===== src/rtl/data_mem_arbiter.sv =====
// Two-port valid/ready arbiter that sequences one-cycle accesses to the 128-byte, 24-bit-word data memory.
// Define ARB_ROUND_ROBIN_EN for round-robin arbitration; the default build gives port 0 fixed priority.
module data_mem_arbiter #(
  parameter int MEM_BYTES = 128,
  parameter int ADDR_W    = 24,
  parameter int DATA_W    = 24
) (
  input  logic              clk_i,
  input  logic              rst_ni,
  input  logic              p0ReqValid_i,
  output logic              p0ReqReady_o,
  input  logic              p0Write_i,
  input  logic [ADDR_W-1:0] p0Addr_i,
  input  logic [DATA_W-1:0] p0WData_i,
  output logic              p0RspValid_o,
  output logic [DATA_W-1:0] p0RspData_o,
  output logic              p0RspErr_o,
  input  logic              p1ReqValid_i,
  output logic              p1ReqReady_o,
  input  logic              p1Write_i,
  input  logic [ADDR_W-1:0] p1Addr_i,
  input  logic [DATA_W-1:0] p1WData_i,
  output logic              p1RspValid_o,
  output logic [DATA_W-1:0] p1RspData_o,
  output logic              p1RspErr_o,
  output logic [ADDR_W-1:0] memAddress_o,
  output logic [DATA_W-1:0] memWriteData_o,
  output logic              memWrite_o,
  output logic              memRead_o,
  input  logic [DATA_W-1:0] memReadData_i
);

  localparam logic [ADDR_W-1:0] LAST_WORD_ADDR = ADDR_W'(MEM_BYTES - 3);

  typedef enum logic {IDLE, ACCESS} state_e;

  state_e              state_q, state_d;
  logic                write_q, write_d;
  logic [ADDR_W-1:0]   addr_q, addr_d;
  logic [DATA_W-1:0]   wdata_q, wdata_d;
  logic                port_q, port_d;
  logic                p0RspValid_q, p0RspValid_d, p1RspValid_q, p1RspValid_d;
  logic [DATA_W-1:0]   p0RspData_q, p0RspData_d, p1RspData_q, p1RspData_d;
  logic                p0RspErr_q, p0RspErr_d, p1RspErr_q, p1RspErr_d;
  logic                p0Win, p1Win, p0Ready, p1Ready;
  logic                legal;
  logic [DATA_W-1:0]   rspData;

`ifdef ARB_ROUND_ROBIN_EN
  // rrLast_q remembers the last granted port; the other port wins a tie.
  logic rrLast_q, rrLast_d;

  always_comb begin
    p0Win = p0ReqValid_i & (~p1ReqValid_i | rrLast_q);
    p1Win = p1ReqValid_i & (~p0ReqValid_i | ~rrLast_q);
  end

  assign rrLast_d = (state_q == IDLE && (p0Win || p1Win)) ? p1Win : rrLast_q;

  always_ff @(posedge clk_i or negedge rst_ni) begin
    if (!rst_ni) rrLast_q <= 1'b1;
    else         rrLast_q <= rrLast_d;
  end
`else
  always_comb begin
    p0Win = p0ReqValid_i;
    p1Win = p1ReqValid_i & ~p0ReqValid_i;
  end
`endif

  assign legal   = (addr_q <= LAST_WORD_ADDR);
  assign rspData = (legal && !write_q) ? memReadData_i : '0;

  always_comb begin
    state_d        = state_q;
    write_d        = write_q;
    addr_d         = addr_q;
    wdata_d        = wdata_q;
    port_d         = port_q;
    p0Ready        = 1'b0;
    p1Ready        = 1'b0;
    memAddress_o   = '0;
    memWriteData_o = '0;
    memWrite_o     = 1'b0;
    memRead_o      = 1'b0;
    case (state_q)
      IDLE: begin
        p0Ready = p0Win;
        p1Ready = p1Win;
        if (p0Win || p1Win) begin
          state_d = ACCESS;
          port_d  = p1Win;
          write_d = p1Win ? p1Write_i : p0Write_i;
          addr_d  = p1Win ? p1Addr_i  : p0Addr_i;
          wdata_d = p1Win ? p1WData_i : p0WData_i;
        end
      end
      ACCESS: begin
        state_d = IDLE;
        // An out-of-range word never reaches the memory strobes.
        if (legal) begin
          memAddress_o   = addr_q;
          memWriteData_o = write_q ? wdata_q : '0;
          memWrite_o     = write_q;
          memRead_o      = ~write_q;
        end
      end
      default: state_d = IDLE;
    endcase
  end

  always_comb begin
    p0RspValid_d = (state_q == ACCESS) && !port_q;
    p1RspValid_d = (state_q == ACCESS) && port_q;
    p0RspData_d  = p0RspValid_d ? rspData : '0;
    p1RspData_d  = p1RspValid_d ? rspData : '0;
    p0RspErr_d   = p0RspValid_d && !legal;
    p1RspErr_d   = p1RspValid_d && !legal;
  end

  always_ff @(posedge clk_i or negedge rst_ni) begin
    if (!rst_ni) begin
      state_q <= IDLE;
      write_q <= 1'b0;
      addr_q  <= '0;
      wdata_q <= '0;
      port_q  <= 1'b0;
    end else begin
      state_q <= state_d;
      write_q <= write_d;
      addr_q  <= addr_d;
      wdata_q <= wdata_d;
      port_q  <= port_d;
    end
  end

  always_ff @(posedge clk_i or negedge rst_ni) begin
    if (!rst_ni) begin
      p0RspValid_q <= 1'b0;
      p0RspData_q  <= '0;
      p0RspErr_q   <= 1'b0;
      p1RspValid_q <= 1'b0;
      p1RspData_q  <= '0;
      p1RspErr_q   <= 1'b0;
    end else begin
      p0RspValid_q <= p0RspValid_d;
      p0RspData_q  <= p0RspData_d;
      p0RspErr_q   <= p0RspErr_d;
      p1RspValid_q <= p1RspValid_d;
      p1RspData_q  <= p1RspData_d;
      p1RspErr_q   <= p1RspErr_d;
    end
  end

  assign p0ReqReady_o = p0Ready;
  assign p1ReqReady_o = p1Ready;
  assign p0RspValid_o = p0RspValid_q;
  assign p0RspData_o  = p0RspData_q;
  assign p0RspErr_o   = p0RspErr_q;
  assign p1RspValid_o = p1RspValid_q;
  assign p1RspData_o  = p1RspData_q;
  assign p1RspErr_o   = p1RspErr_q;

endmodule


===== config.mk =====
export PLATFORM = asap7
export DESIGN_NAME = data_mem_arbiter
export DESIGN_NICKNAME = d
export VERILOG_FILES = /design/src/rtl/data_mem_arbiter.sv
export SDC_FILE = /design/constraint.sdc
export NUM_CORES = 1
export LEC_CHECK = 0
export ABC_AREA = 1
export BUFFER_PORTS_ARGS = -buffer_cell BUFx3_ASAP7_75t_R
export CORE_MARGIN = 3
export CORE_UTILIZATION = 45
export CORNER = TC
export DETAILED_ROUTE_END_ITERATION = 8
export PLACE_DENSITY = 0.74
export SYNTH_ARGS = -nofsm -noshare
export SYNTH_HDL_FRONTEND = slang
export SYNTH_SLANG_ARGS = --single-unit

===== constraint.sdc =====
# times in ps, capacitances in fF
create_clock -name clk_i -period 585 [get_ports clk_i]
set_input_delay 29.25 -clock clk_i [delete_from_list [all_inputs] [get_ports clk_i]]
set_output_delay 29.25 -clock clk_i [all_outputs]
set_load 2 [all_outputs]

===== asap7_excerpts/config.mk =====
# Excerpt of asap7/config.mk
# A value set with ?= is a default, which the design's own settings replace.
export DONT_USE_CELLS          = *x1p*_ASAP7* *xp*_ASAP7*
export DONT_USE_CELLS          += SDF* ICG*
export MIN_ROUTING_LAYER       ?= M2
export MIN_CLK_ROUTING_LAYER   ?= M4
export MAX_ROUTING_LAYER       ?= M7

===== asap7_excerpts/tech.lef =====
# Excerpt of asap7/lef/asap7_tech_1x_201209.lef
LAYER M2
  TYPE ROUTING ;
  DIRECTION HORIZONTAL ;
  WIDTH 0.018 ;
  PITCH 0.045 0.036 ;
END M2
LAYER M3
  TYPE ROUTING ;
  DIRECTION VERTICAL ;
  PITCH 0.036 ;
  WIDTH 0.018 ;
END M3
LAYER M4
  TYPE ROUTING ;
  DIRECTION HORIZONTAL ;
  PITCH 0.048 ;
  WIDTH 0.024 ;
END M4
LAYER M5
  TYPE ROUTING ;
  DIRECTION VERTICAL ;
  PITCH 0.048 ;
  WIDTH 0.024 ;
END M5
LAYER M6
  TYPE ROUTING ;
  DIRECTION HORIZONTAL ;
  PITCH 0.064 ;
  WIDTH 0.032 ;
END M6
LAYER M7
  TYPE ROUTING ;
  DIRECTION VERTICAL ;
  PITCH 0.064 ;
  WIDTH 0.032 ;
  TYPE ROUTING ;
  DIRECTION VERTICAL ;
END M7
# Excerpt of asap7/lef/asap7sc7p5t_28_R_1x_220121a.lef
SITE asap7sc7p5t
  CLASS CORE ;
  SIZE 0.054 BY 0.270 ;
END asap7sc7p5t

===== asap7_excerpts/setRC.tcl =====
# Excerpt of asap7/setRC.tcl
# Resistance in kohm and capacitance in fF, per um of wire. Final timing uses extracted values instead.
set_layer_rc -layer M2 -resistance 4.62311E-02 -capacitance 1.84542E-01
set_layer_rc -layer M3 -resistance 3.63251E-02 -capacitance 1.53955E-01
set_layer_rc -layer M4 -resistance 2.03083E-02 -capacitance 1.89434E-01
set_layer_rc -layer M5 -resistance 1.93005E-02 -capacitance 1.71593E-01
set_layer_rc -layer M6 -resistance 1.18619E-02 -capacitance 1.76146E-01
set_layer_rc -layer M7 -resistance 1.25311E-02 -capacitance 1.47030E-01
set_wire_rc -signal -resistance 3.23151E-02 -capacitance 1.73323E-01
set_wire_rc -clock -resistance 5.13971E-02 -capacitance 1.44549E-01

===== asap7_excerpts/cells.lib =====
/* An excerpt, not the whole library; the values are those that the flow read. Cells: for some kinds
   of gate, the type with the most total area after synthesis of run 1. Some cells of the worst
   setup path after synthesis of run 1 are included. Some of that path's arcs have their delay
   table, with only the index points near the path's slews and loads. All files have the units and
   conditions of the first. Everything else is left out. */
/* asap7/lib/NLDM/asap7sc7p5t_AO_RVT_TT_nldm_211120.lib.gz */
library (asap7sc7p5t_AO_RVT_TT_nldm_211120) {
  delay_model : table_lookup;
  capacitive_load_unit (1,ff);
  leakage_power_unit : "1pW";
  time_unit : "1ps";
  voltage_unit : "1V";
  input_threshold_pct_fall : 50;
  input_threshold_pct_rise : 50;
  nom_temperature : 25;
  nom_voltage : 0.7;
  output_threshold_pct_fall : 50;
  output_threshold_pct_rise : 50;
  slew_lower_threshold_pct_fall : 10;
  slew_lower_threshold_pct_rise : 10;
  slew_upper_threshold_pct_fall : 90;
  slew_upper_threshold_pct_rise : 90;
  operating_conditions (PVT_0P7V_25C) {
    process : 1;
    temperature : 25;
    voltage : 0.7;
  }
  cell (AO21x1_ASAP7_75t_R) {
    area : 0.08748;
    leakage_power () {
      value : 121.333;
    }
    pin (Y) {
      direction : output;
      function : "(A1 * A2) + (B)";
    }
    pin (A1) {
      direction : input;
      capacitance : 0.556025;
    }
    pin (A2) {
      direction : input;
      capacitance : 0.57002;
    }
    pin (B) {
      direction : input;
      capacitance : 0.570737;
    }
  }
}
/* asap7/lib/NLDM/asap7sc7p5t_INVBUF_RVT_TT_nldm_220122.lib.gz */
library (asap7sc7p5t_INVBUF_RVT_TT_nldm_211120) {
  lu_table_template (delay_template_7x7_x1) {
    variable_1 : input_net_transition;
    variable_2 : total_output_net_capacitance;
  }
  cell (BUFx4f_ASAP7_75t_R) {
    area : 0.11664;
    pin (Y) {
      direction : output;
      function : "A";
      timing () {
        related_pin : "A";
        timing_sense : positive_unate;
        timing_type : combinational;
        cell_rise (delay_template_7x7_x1) {
          index_1 ("40, 80, 160");
          index_2 ("5.76, 11.52");
          values ( \
            "29.9432, 36.0322", \
            "37.0291, 43.1207", \
            "46.5613, 52.7835" \
          );
        }
      }
    }
    pin (A) {
      direction : input;
      capacitance : 1.00419;
    }
  }
}
/* asap7/lib/NLDM/asap7sc7p5t_SEQ_RVT_TT_nldm_220123.lib */
library (asap7sc7p5t_SEQ_RVT_TT_nldm_220123) {
  lu_table_template (delay_template_7x7) {
    variable_1 : input_net_transition;
    variable_2 : total_output_net_capacitance;
  }
  cell (DFFASRHQNx1_ASAP7_75t_R) {
    area : 0.37908;
    leakage_power () {
      value : 288.555;
    }
    pin (QN) {
      direction : output;
      function : "IQN";
      timing () {
        related_pin : "CLK";
        timing_sense : non_unate;
        timing_type : rising_edge;
        cell_fall (delay_template_7x7) {
          index_1 ("5, 10");
          index_2 ("0.72, 1.44, 2.88");
          values ( \
            "52.3163, 58.133, 67.2161", \
            "54.0278, 59.8579, 68.9454" \
          );
        }
      }
    }
    pin (CLK) {
      direction : input;
      capacitance : 0.462899;
    }
    pin (D) {
      direction : input;
      capacitance : 0.561679;
    }
    pin (RESETN) {
      direction : input;
      capacitance : 0.73979;
    }
    pin (SETN) {
      direction : input;
      capacitance : 1.07945;
    }
    ff (IQN,IQNN) {
      clear : "!SETN";
      clocked_on : "CLK";
      next_state : "!D";
      preset : "!RESETN";
    }
  }
}
/* asap7/lib/NLDM/asap7sc7p5t_SIMPLE_RVT_TT_nldm_211120.lib.gz */
library (asap7sc7p5t_SIMPLE_RVT_TT_nldm_211120) {
  lu_table_template (delay_template_7x7_x1) {
    variable_1 : input_net_transition;
    variable_2 : total_output_net_capacitance;
  }
  cell (NAND2x1_ASAP7_75t_R) {
    area : 0.08748;
    pin (Y) {
      direction : output;
      function : "(!A) + (!B)";
      timing () {
        related_pin : "A";
        timing_sense : negative_unate;
        timing_type : combinational;
        cell_rise (delay_template_7x7_x1) {
          index_1 ("20, 40");
          index_2 ("0.72, 1.44");
          values ( \
            "15.7507, 18.7545", \
            "21.3315, 25.3203" \
          );
        }
      }
    }
    pin (A) {
      direction : input;
      capacitance : 0.990183;
    }
    pin (B) {
      direction : input;
      capacitance : 0.990331;
    }
  }
  cell (NAND3x1_ASAP7_75t_R) {
    area : 0.16038;
    pin (Y) {
      direction : output;
      function : "(!A) + (!B) + (!C)";
      timing () {
        related_pin : "C";
        timing_sense : negative_unate;
        timing_type : combinational;
        cell_rise (delay_template_7x7_x1) {
          index_1 ("5, 10, 20");
          index_2 ("0.72, 1.44, 2.88");
          values ( \
            "14.3308, 17.3499, 23.2327", \
            "15.9856, 19.0814, 24.9986", \
            "19.6811, 22.6392, 28.6298" \
          );
        }
      }
    }
    pin (A) {
      direction : input;
      capacitance : 1.29358;
    }
    pin (B) {
      direction : input;
      capacitance : 1.26033;
    }
    pin (C) {
      direction : input;
      capacitance : 1.208;
    }
  }
  cell (NAND3x2_ASAP7_75t_R) {
    area : 0.2916;
    pin (Y) {
      direction : output;
      function : "(!A) + (!B) + (!C)";
      timing () {
        related_pin : "A";
        timing_sense : negative_unate;
        timing_type : combinational;
        cell_rise (delay_template_7x7_x1) {
          index_1 ("40, 80, 160");
          index_2 ("2.88, 5.76, 11.52, 23.04");
          values ( \
            "24.3837, 31.6093, 43.3951, 66.7025", \
            "33.1407, 42.8769, 57.9245, 81.8119", \
            "45.8685, 59.0778, 79.4407, 110.022" \
          );
        }
      }
    }
    pin (A) {
      direction : input;
      capacitance : 2.64384;
    }
    pin (B) {
      direction : input;
      capacitance : 2.58437;
    }
    pin (C) {
      direction : input;
      capacitance : 2.38467;
    }
  }
  cell (NOR2x1_ASAP7_75t_R) {
    area : 0.08748;
    leakage_power () {
      value : 82.0628;
    }
    pin (Y) {
      direction : output;
      function : "(!A * !B)";
      timing () {
        related_pin : "B";
        timing_sense : negative_unate;
        timing_type : combinational;
        cell_fall (delay_template_7x7_x1) {
          index_1 ("20, 40, 80");
          index_2 ("0.72, 1.44, 2.88, 5.76");
          values ( \
            "11.6821, 14.8341, 19.867, 29.299", \
            "15.2783, 19.5744, 26.2043, 36.3938", \
            "20.1884, 25.9605, 35.1044, 48.7026" \
          );
        }
      }
    }
    pin (A) {
      direction : input;
      capacitance : 1.00136;
    }
    pin (B) {
      direction : input;
      capacitance : 1.01718;
    }
  }
  cell (NOR2x2_ASAP7_75t_R) {
    area : 0.1458;
    pin (Y) {
      direction : output;
      function : "(!A * !B)";
      timing () {
        related_pin : "A";
        timing_sense : negative_unate;
        timing_type : combinational;
        cell_fall (delay_template_7x7_x1) {
          index_1 ("20, 40");
          index_2 ("11.52, 23.04");
          values ( \
            "30.7164, 49.3939", \
            "37.7915, 56.8479" \
          );
        }
      }
    }
    pin (A) {
      direction : input;
      capacitance : 1.93079;
    }
    pin (B) {
      direction : input;
      capacitance : 2.05083;
    }
  }
}

# Word level (Yosys, flattened, before mapping)
# Cells that the tools add are included.
[word_totals] register_bits=103 inputBits=126 out_inout_bits=104 wordCells=45
[op_classes] magnitude_cmp=1 n_mux=19 bitwise_logic=4 reduce_logical=10
[op_table] operator="$mux W24" n=10
[op_table] operator="$le A24 B7 Y1 const B" n=1
[op_table] operator="$mux W1" n=8
[op_table] operator="$logic_and A1 B1 Y1" n=5
[op_table] operator="$logic_not A1 Y1" n=3
[op_table] operator="$not A1 Y1" n=3
[op_table] operator="$pmux W1 S2" n=1
[op_table] operator="$reduce_and A2 Y1" n=1
[op_table] operator="$and A1 B1 Y1" n=1
[op_table] operator="$logic_or A1 B1 Y1" n=1

# Logic depth before layout (Yosys ltp)
# Gate-level depths: netlist of run 1.
[depth] word_depth=5 depth_mapped=7

# Worst setup path after synthesis of run 1
# OpenSTA, ideal clock, no wires.
[synth_timing] kind="reg2out" startpoint="reg addr_q[21]" endpoint="out memWriteData_o[10]" t_arrival_ps=244.4 required_time_ps=555.8 path_slack_ps=311.3 stages_incl_launch_ff=8 n_path_buf=1 path_cell_list="DFFASRHQNx1 > NAND2x1 > NOR2x1 > NAND3x1 > NOR2x2 > NAND3x2 > BUFx4f > NOR2x1"
[synth_via] elab_chain_len=3
[synth_lines] item="start, declared" line="39" text="logic [ADDR_W-1:0] addr_q, addr_d;"
[synth_lines] item="start signal, assigned" line="131" text="addr_q <= addr_d;"
[synth_lines] item="$le A24 B7 Y1" line="71" text="assign legal = (addr_q <= LAST_WORD_ADDR);"
[synth_lines] item="$mux W24" line="101" text="if (legal) begin"
[synth_lines] item="$mux W24" line="86" text="case (state_q)"
[synth_lines] item="end, declared" line="27" text="output logic [DATA_W-1:0] memWriteData_o,"
# No other way between the ends.

# Worst setup path in the final report of run 1
[layout_timing] startpoint="reg addr_q[21]" endpoint="out memAddress_o[5]"
[layout_via] elab_chain_len=3
[layout_lines] item="$le A24 B7 Y1" line="71"
[layout_lines] item="$mux W24" line="101"
[layout_lines] item="$mux W24" line="86"
[layout_lines] item="end, declared" line="26" text="output logic [ADDR_W-1:0] memAddress_o,"
# No other way between the ends.

# The excerpt's cells in the synthesized netlist of run 1
[synth_cell_usage] cell_type="DFFASRHQNx1" n=103 area_um2=39.045
[synth_cell_usage] cell_type="NOR2x1" n=138 area_um2=12.072
[synth_cell_usage] cell_type="AO21x1" n=100 area_um2=8.748
[synth_cell_usage] cell_type="NAND3x1" n=26 area_um2=4.170
[synth_cell_usage] cell_type="NAND2x1" n=11 area_um2=0.962
[synth_cell_usage] cell_type="NAND3x2" n=1 area_um2=0.292
[synth_cell_usage] cell_type="BUFx4f" n=2 area_um2=0.233
[synth_cell_usage] cell_type="NOR2x2" n=1 area_um2=0.146
[synth_cell_usage] cell_type="other types (9)" n=167 area_um2=11.256
[synth_cell_usage] cell_type="total" n=549 area_um2=76.924

# Cell delays on the worst setup path before layout of run 1
# OpenSTA, ideal clock, no wires.
[synth_path_start] kind="reg2out" launch_clk_at_ps=0.0
[synth_arcs] cell_type="DFFASRHQNx1" pins="CLK -> QN" edge_in_out="rise -> fall" input_transition_ps=0.0 load_fF=1.96 arc_delay_ps=59.7
[synth_arcs] cell_type="NAND2x1" pins="A -> Y" edge_in_out="fall -> rise" input_transition_ps=31.5 load_fF=1.02 arc_delay_ps=20.4
[synth_arcs] cell_type="NOR2x1" pins="B -> Y" edge_in_out="rise -> fall" input_transition_ps=21.1 load_fF=1.15 arc_delay_ps=13.8
[synth_arcs] cell_type="NAND3x1" pins="C -> Y" edge_in_out="fall -> rise" input_transition_ps=15.2 load_fF=1.86 arc_delay_ps=22.7
[synth_arcs] cell_type="NOR2x2" pins="A -> Y" edge_in_out="rise -> fall" input_transition_ps=29.6 load_fF=12.65 arc_delay_ps=36.0
[synth_arcs] cell_type="NAND3x2" pins="A -> Y" edge_in_out="fall -> rise" input_transition_ps=50.2 load_fF=7.09 arc_delay_ps=37.4
[synth_arcs] cell_type="BUFx4f" pins="A -> Y" edge_in_out="rise -> rise" input_transition_ps=47.0 load_fF=10.17 arc_delay_ps=35.9
[synth_arcs] cell_type="NOR2x1" pins="B -> Y" edge_in_out="rise -> fall" input_transition_ps=27.0 load_fF=2.00 arc_delay_ps=18.7
[synth_capture] t_arrival_ps=244.4 required_time_ps=555.8 path_slack_ps=311.3

==> results of run 1 <==
## cell type report
cell class	count	share of cell area
Tie cell	120	0.0490
Clock inverter	4	0.00327
Clock buffer	12	0.0118
Inverter	61	0.0253
Timing Repair Buffer	293	0.230
Sequential cell	103	0.365
Tap cell	94	0.0256
Multi-Input combinational cell	330	0.290
## layout by cell type (no fill, tap or decap)
cell	Yosys	final
BUFx2	48	76
INVx1	59	59
INVx4	0	1
NAND3x2	1	1
INVx2	2	1
AND2x2	3	3
NOR2x1	138	138
NAND3x1	26	26
AND3x1	49	49
NAND2x1	11	11
NOR2x2	1	1
INVx3	0	3
TIELOx1	1	17
NOR3x1	1	1
BUFx4	0	9
INVx6	0	1
BUFx3	3	218
BUFx6f	0	1
DFFASRHQNx1	103	103
BUFx10	0	1
TIEHIx1	1	103
AO21x1	100	100
## worst reg2reg max path, stage delays in order (launching register included)
cell	delay, ps
DFFASRHQNx1	80
INVx1	38
AO21x1	41
INVx3	63
BUFx6f	60
NOR2x1	38
AO21x1	25
## routing by layer
metal / global-route usage / share of wire / vias to the layer above / routed length, microns
M1: - / - / 2328 / -
M2: 0.134 / 0.30 / 3161 / 658
M3: 0.126 / 0.42 / 477 / 931
M4: 0.0698 / 0.20 / 124 / 455
M5: 0.0359 / 0.083 / 2 / 184
M6: 0 / 0 / 0 / 0
M7: 0 / 0 / - / 0
## final timing paths
kind,from,to,cells past startpoint
worst max register to register,state_q,addr_q[1],6
worst max-delay path,addr_q[21],memAddress_o[5],8
worst min-delay path,memReadData_i[23],p0RspData_o[23],4
min in group asynchronous,rst_ni,wdata_q[12],2
worst min register to register,port_q,p1RspValid_o,1
max in group asynchronous,rst_ni,port_q,3
## cells by family (layout without fill, tap and decap cells)
kind of cell,after synthesis,in the layout
AOI/OAI and AO/OA,100,100
buffers and inverters,114,370
DFF,103,103
other,2,120
and+or+nand+nor,230,230
## flip-flops by register name, indices dropped and copies added (netlist names)
register,count
addr_q,24
p0RspData_o,24
p1RspData_o,24
wdata_q,24
p0RspErr_o,1
p0RspValid_o,1
p1RspErr_o,1
p1RspValid_o,1
port_q,1
state_q,1
write_q,1
## power groups by stage
stage | Clock, mW | Combinational, mW | Sequential (mW)
CTS | 0.112 | 0.116 | 0.185
global placement | 0 | 0.105 | 0.189
detailed placement | 0 | 0.107 | 0.190
floorplan | 0 | 0.0792 | 0.187
finish | 0.110 | 0.116 | 0.185
global route | 0.118 | 0.122 | 0.186
==> flow_summary.ini, run 1 <==
[power]
pwr-share-seq = 0.450
clkPwrFrac = 0.268
internal_power_mw = 0.264
ir_drop_uv = 1460
p_leak_nw = 78.4
p_comb_frac = 0.282
p_total_mw = 0.411
p_sw_mw = 0.148
power_density_nw_per_um2 = 3840
sw_frac_of_total = 0.359

[final_layout]
finalNonFillerCells = 1017
n_antenna_cell = 0
multi_input_area_sq_um = 31.1
area_delta_synth_final_pct = 39.2
drive_gt1_frac = 0.342
final_nets = 1044
seqCellArea_sq_um = 39.0
final_util = 0.648
fill_cells = 872
finalInstanceArea_sq_um = 107

[setup_path]
worst-path-max-fanout = 27
rrSetupSlack_ps = 235
worstPathCellList = NAND2x1, NOR2x1, NAND3x1, NOR2x2, BUFx3, NAND2x1, NOR2x1, BUFx3
crit_path_end_kind = output port
critPathBufInv = 2
start_kind = flip-flop
crit_family = simple AND/OR/NAND/NOR gates
cp_slowest_stage_delay_ps = 81
slowest_stage = NAND2x1
critPathRequiredTime_ps = 556
critical_path_class = reg2out
cp_data_arrival_time_ps = 406

[grt]
grt_pass1_vias = 5925
grt_use_total = 0.0733
grt_overflow = 0
grt_pass1_wl_microns = 3340
grt_start_max_net_pins = 65

[timing]
holdWs_ps = 4.77
timing.final.ws_setup_ps = 150
slew_violations = 0
report.final.setup_viol = 0
rsz0062_at_grt = false
tns_ps = 0
final-hold-violation-count = 0
worst_pin_slew_ps = 202
max_freq_mhz = 2300
fin_crit_sh = 0.744
skew_ps = 4.31
period_minus_slack_ps = 435
slew_headroom = 0.367

[floorplanning]
die_w_microns = 19.1
die_area_sq_um = 364
core_area_sq_um = 165
initial_utilization = 0.466
io_pins = 230
die_h_microns = 19.1
rows = 47

[yosys]
syn_area_sq_um = 76.9
postSynthCellCount = 549
yosysSeqAreaShare = 0.508
synth_top_cell_area_share = 0.508
yosysTopAreaCell = DFFASRHQNx1
synth-simple-area-share = 0.291
yosys_warnings = 1
yosysMostFrequentCell = NOR2x1
synthTopCellsByCount = NOR2x1, DFFASRHQNx1, AO21x1
synth_comb_area_leader = simple AND/OR/NAND/NOR gates
synthArstFlopShare = 1.00
ys_ff_latch = 103
synth_flop_cell = DFFASRHQNx1
synth_xor_area_frac = 0
synthAdderAreaFrac = 0
yosysUniqueCellTypes = 17
synth_area_leaders = DFFASRHQNx1, NOR2x1, AO21x1
synth_compound_area_frac = 0.114
avgSynthCellArea_sq_um = 0.140

[placement]
numPortBuffers = 212
pre_cts_slack_ps = 200
place_congestion = 0.550
postPlaceCellArea_sq_um = 100
hpwlAfterDp_microns = 1760
place_inst = 927

[drt]
first_pass_iters = 4
wirelength_microns = 2230
routedWlPerCell_microns = 2.19
first_iter_violations = 104
drtAntennaViolNets = 0
vias = 6092
vias_per_cell = 5.99
drc = 0

[clock_tree]
cts_buffers = 9
cts-root-buf = BUFx4
htreeDepth = 3
cts_tree = built
cts_setup_buffers = 0
cts-hold-fix-buffers = 74
cts.path.max_buffers = 2
path_clk_slew_ps = 30
clock_sinks = 103
clock_latency_ps = 66
cts_resized = 0

[status]
status = finished clean

[flow_run]
drv_cap = 0

[worst_hold_path]
hold_class = in2reg
(Power assumes the default switching activity.)
==> inputs of run 2 (changes only) <==
Settings changed: ABC_AREA 1 to 0, PLACE_DENSITY 0.74 to 0.76.
Clock period 585 ps to 390 ps, I/O delays scaled along.
==> run 2 against run 1 <==
  * Clock power rose by 52%
  * Largest cell class unchanged
  * Largest power group unchanged
  * Design area rose by 16%
  * Critical path depth fell by 4
==> flow_summary.ini, run 2 <==
[status]
status = finished clean

[placement]
hpwlAfterDp_microns = 1940
pre_cts_slack_ps = 91.7
numPortBuffers = 212
postPlaceCellArea_sq_um = 109
place_inst = 935
place_congestion = 0.569

[timing]
worst_pin_slew_ps = 179
period_minus_slack_ps = 377
report.final.setup_viol = 0
rsz0062_at_grt = false
max_freq_mhz = 2650
final-hold-violation-count = 0
tns_ps = 0
holdWs_ps = 4.23
fin_crit_sh = 0.967
skew_ps = 4.31
slew_violations = 0
timing.final.ws_setup_ps = 12.9
slew_headroom = 0.442

[yosys]
postSynthCellCount = 571
yosysTopAreaCell = DFFASRHQNx1
synth_flop_cell = DFFASRHQNx1
syn_area_sq_um = 87.3
yosysMostFrequentCell = DFFASRHQNx1
synth_top_cell_area_share = 0.447
avgSynthCellArea_sq_um = 0.153
ys_ff_latch = 103
synth-simple-area-share = 0.249
synth_compound_area_frac = 0.185
synth_area_leaders = DFFASRHQNx1, OA31x2, AND5x1
yosysUniqueCellTypes = 22
synthAdderAreaFrac = 0
synthArstFlopShare = 1.00
synth_comb_area_leader = simple AND/OR/NAND/NOR gates
yosysSeqAreaShare = 0.447
yosys_warnings = 1
synth_xor_area_frac = 0
synthTopCellsByCount = DFFASRHQNx1, INVx1, BUFx2

[floorplanning]
rows = 50
core_area_sq_um = 187
die_area_sq_um = 397
initial_utilization = 0.466
die_w_microns = 19.9
die_h_microns = 19.9
io_pins = 230

[setup_path]
crit_path_end_kind = output port
start_kind = flip-flop
cp_data_arrival_time_ps = 358
r2r-end = p1RspData_o[3]
r2r_start = addr_q[8]
worst-path-max-fanout = 16
r2r_cells = 4
rrSetupSlack_ps = 93
critical_path_class = reg2out
critPathRequiredTime_ps = 371

[final_layout]
finalNonFillerCells = 1128
mostFrequentLayoutCell = BUFx3
drive_gt1_frac = 0.522
final_nets = 1150
finalInstanceArea_sq_um = 124
final_cell_mix = BUFx3, BUFx2, DFFASRHQNx1, TIEHIx1, INVx1
n_antenna_cell = 0
fill_cells = 889
area_delta_synth_final_pct = 41.8

[worst_hold_path]
hold_class = in2reg
min_delay_path_depth = 4
min_from = p1WData_i[1]
min_delay_worst_endpoint = wdata_q[1]

[clock_tree]
cts_tree = built
cts.path.max_buffers = 2
cts_setup_buffers = 0
cts-root-buf = BUFx4
path_clk_slew_ps = 30
htreeDepth = 3
clock_sinks = 103
cts_buffers = 9
clock_latency_ps = 65

[drt]
routed-wl-m4_microns = 536
vias_per_cell = 6.67
drc = 0
wirelength_microns = 2740
first_iter_violations = 226
wl_m3_microns = 1130
wl_m2_microns = 887
first_pass_iters = 4
drtAntennaViolNets = 0
vias = 7525
routedWlPerCell_microns = 2.43

[grt]
grt_overflow = 0
grt_pass1_vias = 6718
grt_use_total = 0.0778
grt_start_max_net_pins = 63
grt_pass1_wl_microns = 3870

[power]
p_leak_nw = 91.1
power_density_nw_per_um2 = 5760
ir_drop_uv = 2170

[flow_run]
drv_cap = 0
==> run 2: cell count changes after synthesis, moves of 5 or more <==
cell / before / now
NAND3x1: 26 / 0
OA21x2: 0 / 49
INVx1: 59 / 90
OA31x2: 0 / 49
BUFx2: 48 / 72
AO21x1: 100 / 0
NAND2x1: 11 / 50
AND5x1: 0 / 60
AND5x2: 0 / 14
AND4x1: 0 / 11
NOR2x1: 138 / 2
BUFx6f: 0 / 5
==> run 2: cell type report <==
class                           count  area [sq um]  share of cell area
Sequential cell                   103          39.0               0.316
Multi-Input combinational cell    296          38.0               0.307
Timing Repair Buffer              404          33.0               0.267
Tie cell                          120          5.25              0.0424
Inverter                           90          3.94              0.0318
Tap cell                          100          2.92              0.0236
Clock buffer                       13          1.44              0.0117
Clock inverter                      2         0.175             0.00141
==> run 2: worst max-delay path by stage <==
stage	slack (ps)	end	from
2_1_floorplan	142	p1RspData_o[15]	addr_q[22]
3_3_place_gp	95	memWriteData_o[8]	addr_q[16]
3_5_place_dp	92	memWriteData_o[9]	addr_q[13]
4_1_cts	14	memWriteData_o[9]	addr_q[13]
5_1_grt	3	memWriteData_o[1]	state_q
6_report	13	memWriteData_o[1]	state_q
==> run 2: repair_timing <==
action / 4_1_cts / 5_1_grt
gates resized for setup: 0 / 0
endpoints found under the setup margin: 0 / 17
endpoints found under the hold margin: 158 / 26
hold buffers: 151 / 26
==> run 2: routing by layer <==
metal | track usage | part of all wire | up-vias
M1 | - | - | 2782
M2 | 0.160 | 0.32 | 3958
M3 | 0.136 | 0.41 | 659
M4 | 0.0587 | 0.20 | 126
M5 | 0.0309 | 0.067 | 0
M6 | 0 | 0 | 0
M7 | 0 | 0 | -
==> run 2: where the power goes <==
| part | total [mW] | switching [mW] | internal [mW] |
|---|---|---|---|
| Clock | 0.167 | 0.0980 | 0.0686 |
| Combinational | 0.253 | 0.119 | 0.134 |
| Sequential | 0.294 | 0.0273 | 0.266 |
==> run 2: logic make-up (layout without fill, tap and decap cells) <==
group,count (synthesis),count (layout)
AO/OA/AOI/OAI,102,102
AND/OR/NAND/NOR,193,194
other,2,120
flip-flops,103,103
buffers and inverters,171,509
==> run 2: metrics by stage <==
step,utilization,power (mW)
floorplan,-,0.450
global placement,0.582,0.495
detailed placement,0.582,0.497
CTS,0.650,0.707
global route,0.661,0.738
finish,0.661,0.713
==> run 2: critical path, cell delays in order, from the launching register on <==
cell	delay, ps
DFFASRHQNx1	83
INVx1	33
AND5x1	98
AND5x1	54
BUFx3	22
